--- src/rtl/truth_table_probe_pkg.sv ---
// ---------------------------------------------------------------------------
// truth_table_probe_pkg
// Shared types and constants for the truth-table probe.
//   state_t               : sweep controller states
//   tt_width()            : truth-word width for a given input count
//   DEFAULT_SETTLE_CYCLES : default per-row settle time
// ---------------------------------------------------------------------------
package truth_table_probe_pkg;

    typedef enum logic [1:0] {
        IDLE  = 2'd0,
        SWEEP = 2'd1,
        HOLD  = 2'd2
    } state_t;

    localparam int DEFAULT_SETTLE_CYCLES = 4;

    function automatic int tt_width(input int n_in);
        return 1 << n_in;
    endfunction

endpackage

--- src/rtl/probe_settle_timer.sv ---
// ---------------------------------------------------------------------------
// probe_settle_timer
// Load/expire down-counter that paces each truth-table row.
//   clk, rst_n  : clock, synchronous active-low reset
//   load        : load count_init this edge (takes priority over counting)
//   count_init  : value loaded on load
//   expire      : high while the count has reached zero
// After a load of N, expire rises N edges later, so a row that reloads on
// expire lasts N+1 cycles.
// ---------------------------------------------------------------------------
module probe_settle_timer #(
    parameter int CNT_W = 8
) (
    input  logic             clk,
    input  logic             rst_n,
    input  logic             load,
    input  logic [CNT_W-1:0] count_init,
    output logic             expire
);

    logic [CNT_W-1:0] cnt_q;
    logic [CNT_W-1:0] cnt_d;

    assign expire = (cnt_q == '0);

    always_comb begin
        cnt_d = cnt_q;
        if (load) begin
            cnt_d = count_init;
        end else if (!expire) begin
            cnt_d = cnt_q - 1'b1;
        end
    end

    always_ff @(posedge clk) begin
        if (!rst_n) begin
            cnt_q <= '0;
        end else begin
            cnt_q <= cnt_d;
        end
    end

endmodule

--- src/rtl/truth_table_probe.sv ---
// ---------------------------------------------------------------------------
// truth_table_probe
// Sweeps every input combination into a combinational netlist, holds each row
// SETTLE_CYCLES+1 cycles, samples the netlist output and packs the results
// MSB-first into a truth word (row 0 lands in bit TT_W-1).
//   clk, rst_n : clock, synchronous active-low reset (aborts any sweep)
//   start      : begin a sweep (only honoured when idle)
//   busy       : sweep in progress
//   stim       : netlist input vector; stim[N_IN-1] is in1
//   resp       : netlist output
//   tt_word    : assembled truth table, kept until the next sweep completes
//   tt_valid   : tt_word ready, held until tt_ready
//   tt_ready   : consumer acknowledge
// Optional (macro TRUTH_TABLE_PROBE_CHECK_EN):
//   expected_tt        : reference word, captured when start is accepted
//   match              : tt_word == expected_tt
//   first_mismatch_row : lowest differing row, 0 on match
// ---------------------------------------------------------------------------
module truth_table_probe
    import truth_table_probe_pkg::*;
#(
    parameter int N_IN          = 4,
    parameter int SETTLE_CYCLES = DEFAULT_SETTLE_CYCLES,
    localparam int TT_W         = tt_width(N_IN)
) (
    input  logic            clk,
    input  logic            rst_n,
    input  logic            start,
    output logic            busy,
    output logic [N_IN-1:0] stim,
    input  logic            resp,
    output logic [TT_W-1:0] tt_word,
    output logic            tt_valid,
`ifdef TRUTH_TABLE_PROBE_CHECK_EN
    input  logic [TT_W-1:0] expected_tt,
    output logic            match,
    output logic [N_IN-1:0] first_mismatch_row,
`endif
    input  logic            tt_ready
);

    localparam int          ROW_W    = N_IN + 1;
    localparam logic [ROW_W-1:0] ROW_LAST = ROW_W'(TT_W - 1);

    state_t            state_q, state_d;
    logic [ROW_W-1:0]  row_q, row_d;
    logic [TT_W-2:0]   shift_q, shift_d;
    logic [TT_W-1:0]   tt_word_q, tt_word_d;
    logic [TT_W-1:0]   final_word;
    logic              timer_load;
    logic              timer_expire;

    probe_settle_timer #(
        .CNT_W (8)
    ) u_timer (
        .clk        (clk),
        .rst_n      (rst_n),
        .load       (timer_load),
        .count_init (8'(SETTLE_CYCLES)),
        .expire     (timer_expire)
    );

    // Word as it stands once the current resp bit is shifted in; on the last
    // row this is the finished truth table.
    assign final_word = {shift_q, resp};

    always_comb begin
        state_d    = state_q;
        row_d      = row_q;
        shift_d    = shift_q;
        tt_word_d  = tt_word_q;
        timer_load = 1'b0;
        case (state_q)
            IDLE: begin
                if (start) begin
                    state_d    = SWEEP;
                    row_d      = '0;
                    shift_d    = '0;
                    timer_load = 1'b1;
                end
            end
            SWEEP: begin
                if (timer_expire) begin
                    shift_d    = final_word[TT_W-2:0];
                    timer_load = 1'b1;
                    if (row_q == ROW_LAST) begin
                        tt_word_d = final_word;
                        state_d   = HOLD;
                    end else begin
                        row_d = row_q + 1'b1;
                    end
                end
            end
            HOLD: begin
                if (tt_ready) begin
                    state_d = IDLE;
                end
            end
            default: state_d = IDLE;
        endcase
    end

    always_ff @(posedge clk) begin
        if (!rst_n) begin
            state_q   <= IDLE;
            row_q     <= '0;
            shift_q   <= '0;
            tt_word_q <= '0;
        end else begin
            state_q   <= state_d;
            row_q     <= row_d;
            shift_q   <= shift_d;
            tt_word_q <= tt_word_d;
        end
    end

    assign busy     = (state_q == SWEEP);
    assign tt_valid = (state_q == HOLD);
    assign stim     = (state_q == SWEEP) ? row_q[N_IN-1:0] : '0;
    assign tt_word  = tt_word_q;

`ifdef TRUTH_TABLE_PROBE_CHECK_EN
    logic [TT_W-1:0] expected_q, expected_d;
    logic            match_q, match_d;
    logic [N_IN-1:0] mis_row_q, mis_row_d;
    logic [TT_W-1:0] diff;

    assign diff = final_word ^ expected_q;

    always_comb begin
        expected_d = expected_q;
        match_d    = match_q;
        mis_row_d  = mis_row_q;
        if (state_q == IDLE && start) begin
            expected_d = expected_tt;
        end
        if (state_q == SWEEP && timer_expire && row_q == ROW_LAST) begin
            match_d   = (diff == '0);
            mis_row_d = '0;
            // Higher bit index = lower row; the last hit wins, giving the
            // lowest differing row.
            for (int i = 0; i < TT_W; i++) begin
                if (diff[i]) begin
                    mis_row_d = N_IN'(TT_W - 1 - i);
                end
            end
        end
    end

    always_ff @(posedge clk) begin
        if (!rst_n) begin
            expected_q <= '0;
            match_q    <= 1'b0;
            mis_row_q  <= '0;
        end else begin
            expected_q <= expected_d;
            match_q    <= match_d;
            mis_row_q  <= mis_row_d;
        end
    end

    assign match              = match_q;
    assign first_mismatch_row = mis_row_q;
`endif

endmodule

--- config.mk ---
export PLATFORM = ihp-sg13g2
export DESIGN_NAME = truth_table_probe
export DESIGN_NICKNAME = d
export VERILOG_FILES = /design/src/rtl/truth_table_probe_pkg.sv /design/src/rtl/probe_settle_timer.sv /design/src/rtl/truth_table_probe.sv
export SDC_FILE = /design/constraint.sdc
export NUM_CORES = 1
export LEC_CHECK = 0
export ABC_CLOCK_PERIOD_IN_PS = 1300
export CAP_MARGIN = 20
export CORE_MARGIN = 18
export CORE_UTILIZATION = 30
export CTS_CLUSTER_DIAMETER = 40
export DETAILED_ROUTE_END_ITERATION = 10
export DONT_BUFFER_PORTS = 1
export PLACE_DENSITY_LB_ADDON = 0.3
export SETUP_SLACK_MARGIN = 0.3
export SKIP_CTS_REPAIR_TIMING = 1
export SYNTH_ARGS = -nofsm -noshare
export SYNTH_HDL_FRONTEND = slang
export SYNTH_SLANG_ARGS = --single-unit
--- constraint.sdc ---
create_clock -name clk -period 1.3 [get_ports clk]
set_clock_uncertainty 0.2 [all_clocks]
set_input_delay 0.195 -clock clk [delete_from_list [all_inputs] [get_ports clk]]
set_output_delay 0.195 -clock clk [all_outputs]
set_load 0.01 [all_outputs]
* Word-level counts from Yosys, hierarchy flattened
Cells that the tools add are included.
Word-level totals: register bits after elaboration 46, bits in latches 0, bits in writable memories 0, ROM bits 0, word-level logic and storage cells 44, memories kept 0
Cells by class: $add $sub $neg 2, $mul 0, div/mod/pow operators 0, magnitude comparators 0, equal/unequal tests 9, shifts and indexed selects 0, mux-type cells 18, bitwise logic cells 1, reductions and logical operators 8
Operators with widths (count):
- 15-bit two-way mux | 2
- 15-bit case mux with 2 select lines | 1
- 5-bit two-way mux | 3
- 5-bit case mux with 2 select lines | 1
- 8-bit logical NOT | 1
- 2-bit two-way mux | 4
- 4-bit AND reduction | 2
- 8-bit by 1-bit subtractor with 8-bit output, second input constant | 1
- 3-bit two-way mux | 2
- 2-bit by 1-bit inequality test with 1-bit output, second input constant | 3
- 2-bit inequality test, second input constant | 3
- 2-bit case mux with 3 select lines | 1
- 3-bit AND reduction | 2
- 5-bit by 1-bit adder with 5-bit output, second input constant | 1
- 5-bit by 4-bit equality test with 1-bit output, second input constant | 1
- 4-bit two-way mux | 1
- 2-bit by 1-bit equality test with 1-bit output, second input constant | 1
- 2-bit equality test, second input constant | 1
- 2-bit logical NOT | 1
- 1-bit two-way mux | 2
- 1-bit case mux with 2 select lines | 1
- 2-bit nonzero test | 1
- 2-bit OR reduction | 1
- 1-bit NOT | 1

* Logic depth before layout (Yosys ltp)
Gate-level depths: netlist of run 1.
word-level depth 4, depth in mapped cells 7

* By module
From an unflattened synthesis of run 1, not the netlist that was laid out.
Second synthesis, totals: cells, all modules 229, area total of the unflattened synthesis 4045.5 um^2
By module, submodules not included:
- truth_table_probe | instances 1, cells an instance 176, area an instance 3230.9 um^2, seq. area each 1861.6 um^2
- probe_settle_timer | instances 1, cells an instance 53, area an instance 814.6 um^2, seq. area each 391.9 um^2

* Least setup slack after synthesis of run 1
OpenSTA, ideal clock, no wires.
path type register -> register, start point register state_q[0], end point register tt_word_q[10] (netlist: tt_word[10]), data arrival time 0.962 ns, required time 0.979 ns, setup slack 0.017 ns, stages on the path, launching flop included 8, path buffers 3, cell sequence dfrbpq_1 nor2b_2 and4_1 buf_2 and2_1 buf_8 buf_16 o21ai_1
Between the ends: longest elaborated chain between the ends 2
Ends and longest elaborated chain:
- start, declared | line truth_table_probe.sv:45 | state_t state_q, state_d;
- start signal, assigned | line truth_table_probe.sv:110 | state_q <= state_d;
- 2-bit by 1-bit equality test with 1-bit output
- net busy | line truth_table_probe.sv:29 | output logic busy,
- 3-bit AND reduction (no line)
- end signal, assigned | line truth_table_probe.sv:113 | tt_word_q <= tt_word_d;
- end, declared | line truth_table_probe.sv:48 | logic [TT_W-1:0] tt_word_q, tt_word_d;
The timed path passes the listed nets, and every way through them passes these cells. A chain may end at the register's enable or synchronous reset.

* Final worst setup path of run 1
start point register state_q[0], end point register row_q[2]
Between the ends: longest elaborated chain between the ends 3, elaborated cells on any way between the ends 8, those cells by class eq/ne: 4; mux: 1; reduce/logical: 3
Ends and longest elaborated chain:
- 2-bit by 1-bit equality test with 1-bit output or 2-bit logical NOT (tied branches) | line truth_table_probe.sv:73 | case (state_q)
- 2-bit inequality test (no line), or another cell as far along
- 4-bit AND reduction (no line)
- end signal, assigned | line truth_table_probe.sv:111 | row_q <= row_d;
- end, declared | line truth_table_probe.sv:46 | logic [ROW_W-1:0] row_q, row_d;
Several ways; a longest one is shown, not always the timed one.

==> flow_summary.ini, run 1 <==
[cells_and_area]
final-seq-area_um2 = 2260
multiInputGateArea_um2 = 1640
area_growth_pct = 26.2
drive_above_1_share = 0.199
antenna_cells = 0
fin_area_um2 = 5050
final_cell_mix = tiehi (46), dfrbpq_1 (40), nand2_1 (38)
n_fill_cell = 843
layout_commonest_cell = tiehi
fin_nets = 326

[grt]
grt-ovfl-total = 0
grt_max_degree = 36
use_metal2 = 0.115
grt_pass1_wl_um = 11300
antenna_found_initial = 0
grtUsageTotal = 0.0425
use_metal4 = 0
top_usage_layer = Metal2
use_metal3 = 0.0621
grt_pass1_vias = 1841

[pwr]
leakage_nw = 520
pwr_density_cell_nw_per_um2 = 744
peakVddDrop_uv = 8780

[sta]
fmax_mhz = 784
rsz0062_at_grt = true
drv_fanout = 0
drv_slew = 0
maxSlewHeadroom = 0.909
finalSetupViolations = 0
hold_viol_final = 21
tightest_slew_ns = 0.228
whs_ns = -0.134
period_minus_slack_ns = 1.28
setup_ws_ns = 0.0238
fin_crit_sh = 0.982

[die]
coreArea_um2 = 13100
die_area_um2 = 23000
die_h_um = 152
nWellTaps = 0
dieWidth_um = 152
ios = 27
start_util = 0.307
rows = 30

[clock_tree]
cts_made_buffers = 9
clk_pin_slew_ns = 0.05
clk_latency_ns = 0.24
clock_path_buffers = 2
cts_tree = done
htree_levels = 3
cts_sinks = 46
clk_root_buffer_cell = buf_4

[drt]
dr.first_iter.drc_count = 63
vias_per_cell = 5.53
firstDrtPassIters = 4
wl_per_cell_um = 21.6
vias = 1802
drcViolationCount = 0
ant_nets = 0
routed_wirelength_um = 7040

[logic_synthesis]
synthFlopType = dfrbpq_1
ys_seq_area_frac = 0.563
synth.avg_cell_area_um2 = 17.0
synth_seq_cells = 46
syn_inst = 236
syn-cell-area_um2 = 4000
yosysWarnings = 1
yosys.cell_types.count = 28

[critical_path]
cp_max_fo = 5
end_kind = flip-flop
r2r_start = state_q[0]
rrSetupSlack_ns = 0.02
cp.arrival_ns = 1.20
timing.rr.end = row_q[2]
crit_required_ns = 1.22
crit_type = flip-flop to flip-flop
worst_setup_path_start_kind = flip-flop
worstRegToRegCells = 7

[min_path]
hold_class = primary input to flip-flop
worstHoldStart = rst_n
holdPathEnd = tt_word[2]
min_path_cells = 2

[place]
post-place-ws_ns = -0.000713
io_buffers = 0
place_area_um2 = 4540
hpwl_um = 5090
place.gp.congestion = 0.449

[run]
maxCapViolCount = 0

[run_status]
status = complete, but fails checks
violations = negative hold slack
-- sequential cells by signal (all words and copies together), names as in the netlist --
name           cells
tt_word           16
shift_q           15
row_q              5
u_timer.cnt_q      8
state_q            2
-- worst max-delay path by stage --
stage | slack, ns | depth (start not counted) | end | start
finish | 0.02 | 7 | row_q[2] | state_q[0]
global route | -0.05 | 6 | tt_word[6] | u_timer.cnt_q[6]
CTS | -0.02 | 3 | stim[3] | state_q[0]
detailed placement | -0.0007 | 6 | state_q[1] | u_timer.cnt_q[6]
global placement | -0.007 | 5 | tt_word[1] | row_q[3]
floorplan | 0.06 | 7 | tt_word[11] | state_q[0]
-- stage by stage --
| step | hold slack (ns) | TNS (ns) | instances | util | power (mW) |
|---|---|---|---|---|---|
| after floorplan | 0.0495 | 0 | 281 | - | 2.74 |
| after global placement | 0.0724 | -0.0216 | 300 | 0.348 | 2.96 |
| after detailed placement | 0.0724 | -0.000713 | 300 | 0.348 | 2.96 |
| after CTS | -0.150 | -0.103 | 316 | 0.361 | 3.59 |
| after global routing | -0.140 | -0.876 | 326 | 0.387 | 3.93 |
| final | -0.134 | 0 | 326 | 0.387 | 3.76 |
-- cell usage after synthesis (all sizes together), types with 4 or more instances --
library cell | instances | area (um^2)
and2 | 7 | 63.5
nor3 | 5 | 52.6
nand4 | 18 | 196
o21ai | 25 | 227
a21oi | 22 | 200
dfrbpq | 46 | 2250
buf | 17 | 189
nor2 | 10 | 72.6
nand3b | 4 | 50.8
nand2 | 42 | 305
inv | 6 | 32.7
nand3 | 16 | 145
nor4 | 5 | 65.3
-- report_power, final --
part | total (mW) | internal, mW | switching [mW]
registers | 2.13 | 2.07 | 0.0600
clock network | 0.628 | 0.302 | 0.325
logic | 1.01 | 0.507 | 0.499
-- per-layer routing --
layer | wire length [um] | vias up
Metal2 | 4120 | 784
Metal4 | 136 | 0
Metal5 | 0 | -
Metal1 | - | 996
Metal3 | 2790 | 22
-- critical path: stages (launching register included) --
cell and delay (ns):
dfrbpq_2 0.19, nor2b_2 0.15, buf_2 0.11, nand4_1 0.15
buf_4 0.13, buf_1 0.08, nor3_2 0.09, o21ai_1 0.06
-- layout make-up --
| cell class | instances | share of cell area |
|---|---|---|
| clock buffers | 14 | 0.0330 |
| clock inverters | 2 | 0.00215 |
| tie cells | 46 | 0.0661 |
| multi-input cells | 166 | 0.324 |
| inverters | 6 | 0.00646 |
| flip-flops and latches | 46 | 0.448 |
| repair buffers | 46 | 0.120 |
-- logic make-up after synthesis --
kind of cell	synth area share
AND/OR/NAND/NOR	0.261
buffers and inverters	0.0553
AO/OA/AOI/OAI	0.112
other	0.00181
flip-flops	0.563
XOR/XNOR	0.00725
Power figures use the tool's default switching activity.
==> run 2, diff against run 1 <==
--- a/config.mk
+++ b/config.mk
@@ -17,4 +17,5 @@
 export SKIP_CTS_REPAIR_TIMING = 1
 export SYNTH_ARGS = -nofsm -noshare
 export SYNTH_HDL_FRONTEND = slang
+export SYNTH_HIERARCHICAL = 1
 export SYNTH_SLANG_ARGS = --single-unit
==> flow_summary.ini, run 2 <==
[clock_tree]
cts_tree = done
clk_root_buffer_cell = buf_4
cts_sinks = 46
clk_pin_slew_ns = 0.05
clk_latency_ns = 0.23
htree_levels = 3
cts_made_buffers = 9
clock_path_buffers = 2

[pwr]
peakVddDrop_uv = 12800
internal-power_mw = 2.45
pwr_density_cell_nw_per_um2 = 578
power.share.switching = 0.182
power.switching_mw = 0.545
p_seq_frac = 0.666
pwr-share-comb = 0.127
leakage_nw = 521
clkPwrFrac = 0.208

[logic_synthesis]
syn_inst = 229
yosys.cell_types.count = 31
synthFlopType = dfrbpq_1
yosysWarnings = 4
synth_most_common_cell = dfrbpq_1
synth_top_area_cell = dfrbpq_1
synth_area_leaders = dfrbpq_1 (56%), a21oi_1 (5.6%), a22oi_1 (4.6%), nand2b_1 (4.5%), nor2_1 (3.2%)
netlist.area_leader.share = 0.557
synth_seq_cells = 46
syn-cell-area_um2 = 4050
synth.avg_cell_area_um2 = 17.7
synthTopCellsByCount = dfrbpq_1 (46), a21oi_1 (25), nand2b_1 (20)
ys_seq_area_frac = 0.557

[grt]
grt-ovfl-total = 0
grt_max_degree = 15
antenna_found_initial = 0
grt_pass1_vias = 1706
grtUsageTotal = 0.0412
grt_pass1_wl_um = 10800

[cells_and_area]
final-seq-area_um2 = 2260
n_fill_cell = 828
fin_nets = 333
final_cell_mix = tiehi (47), dfrbpq_1 (43), buf_1 (34)
layout_commonest_cell = tiehi
multiInputGateArea_um2 = 1570
drive_above_1_share = 0.207
fin_area_um2 = 5190
antenna_cells = 0
largest_reg_flops = 16
finish.utilization = 0.395
area_growth_pct = 28.2

[drt]
routed_wirelength_um = 6820
vias = 1727
vias_per_cell = 5.19
firstDrtPassIters = 4
dr.first_iter.drc_count = 109
drcViolationCount = 0
ant_nets = 0
wl_per_cell_um = 20.5

[critical_path]
r2r_start = u_timer/cnt_q[2]
worst_setup_path_start_kind = flip-flop
crit_type = flip-flop to flip-flop
crit_required_ns = 1.22
end_kind = flip-flop
worstSetupEndpoint = row_q[4]
cp_max_fo = 5
rrSetupSlack_ns = -0.17
cp.arrival_ns = 1.40
worstRegToRegCells = 9
cp-startpoint = u_timer/cnt_q[2]
timing.rr.end = row_q[4]

[sta]
finalSetupTns_ns = -6.50
tightest_slew_ns = 0.246
rsz0062_at_grt = true
drv_fanout = 1
whs_ns = 0.0879
setup_ws_ns = -0.174
finalSetupViolations = 45
fin_crit_sh = 1.13
period_minus_slack_ns = 1.47
fmax_mhz = 678
maxSlewHeadroom = 0.902
drv_slew = 0
hold_viol_final = 0

[place]
hpwl_um = 4960
io_buffers = 0
place.gp.congestion = 0.465
place_area_um2 = 4630

[die]
die_area_um2 = 23100
coreArea_um2 = 13100
die_h_um = 152
ios = 27
rows = 30
start_util = 0.308
dieWidth_um = 152
nWellTaps = 0

[run]
maxCapViolCount = 0

[run_status]
violations = max-fanout violations, negative setup slack
status = complete, but fails checks

[min_path]
hold_class = primary input to flip-flop
min_path_cells = 4
==> run 2: changes by cell type after synthesis, sizes merged, moves of 6 or more <==
cell    change
nand2      -23
nand2b     +19
nand4      -16
a22oi      +15
o21ai      -13
nor2        +8
nand3       -7
a21oi       +6
nor2b       +6
==> run 2: stage by stage <==
stage / power [mW] / std cells / setup WS [ns]
6_report: 3.00 / 333 / -0.174
5_1_grt: 3.13 / 333 / -0.264
4_1_cts: 2.97 / 321 / -0.238
3_5_place_dp: 2.34 / 305 / -0.220
3_3_place_gp: 2.33 / 305 / -0.192
2_1_floorplan: 2.29 / 280 / -0.266
==> run 2: worst min path at each step <==
stage | from | endpoint | slack, ns
5_1_grt | start | row_q[1] | 0.08
3_5_place_dp | row_q[4] | row_q[4] | 0.09
2_1_floorplan | row_q[4] | row_q[4] | 0.06
4_1_cts | rst_n | state_q[1] | -0.17
3_3_place_gp | row_q[4] | row_q[4] | 0.09
6_report | start | row_q[1] | 0.09
==> run 2: layout make-up <==
cell class,instances,area share
tie cells,54,0.0756
flip-flops and latches,46,0.436
inverters,6,0.0115
repair buffers,53,0.141
clock buffers,14,0.0322
clock inverters,2,0.00210
multi-input cells,158,0.302
==> run 2: power groups by stage <==
stage          Sequential, mW  Clock (mW)  Combinational [mW]
6_report                 1.99       0.623               0.379
5_1_grt                  1.99       0.711               0.424
4_1_cts                  1.99       0.656               0.325
3_5_place_dp             2.02           0               0.323
3_3_place_gp             2.02           0               0.318
2_1_floorplan            2.03           0               0.260
==> run 2: logic make-up (layout without fill, tap and decap cells) <==
logic type             Yosys count  after routing  share of synthesized area
AO/OA/AOI/OAI                   58             58                      0.142
XOR/XNOR                         2              2                    0.00718
AND/OR/NAND/NOR                 98             98                      0.218
other                            3             54                    0.00538
buffers and inverters           22             75                     0.0695
flip-flops                      46             46                      0.557
==> run 2: routing by layer <==
| metal | wire length, um | GRT usage | up-vias |
|---|---|---|---|
| Metal4 | 96 | 0 | 0 |
| Metal1 | - | - | 969 |
| Metal5 | 0 | 0 | - |
| Metal2 | 3950 | 0.111 | 740 |
| Metal3 | 2780 | 0.0598 | 18 |
==> run 2: worst max-delay path, stage by stage, from the launching register on <==
cell and delay (ns):
dfrbpq_1 0.18, or4_1 0.21, or4_1 0.19, inv_2 0.05, nand2_2 0.04, a21o_2 0.19
buf_1 0.10, buf_8 0.08, a21oi_1 0.08, nor3_1 0.04
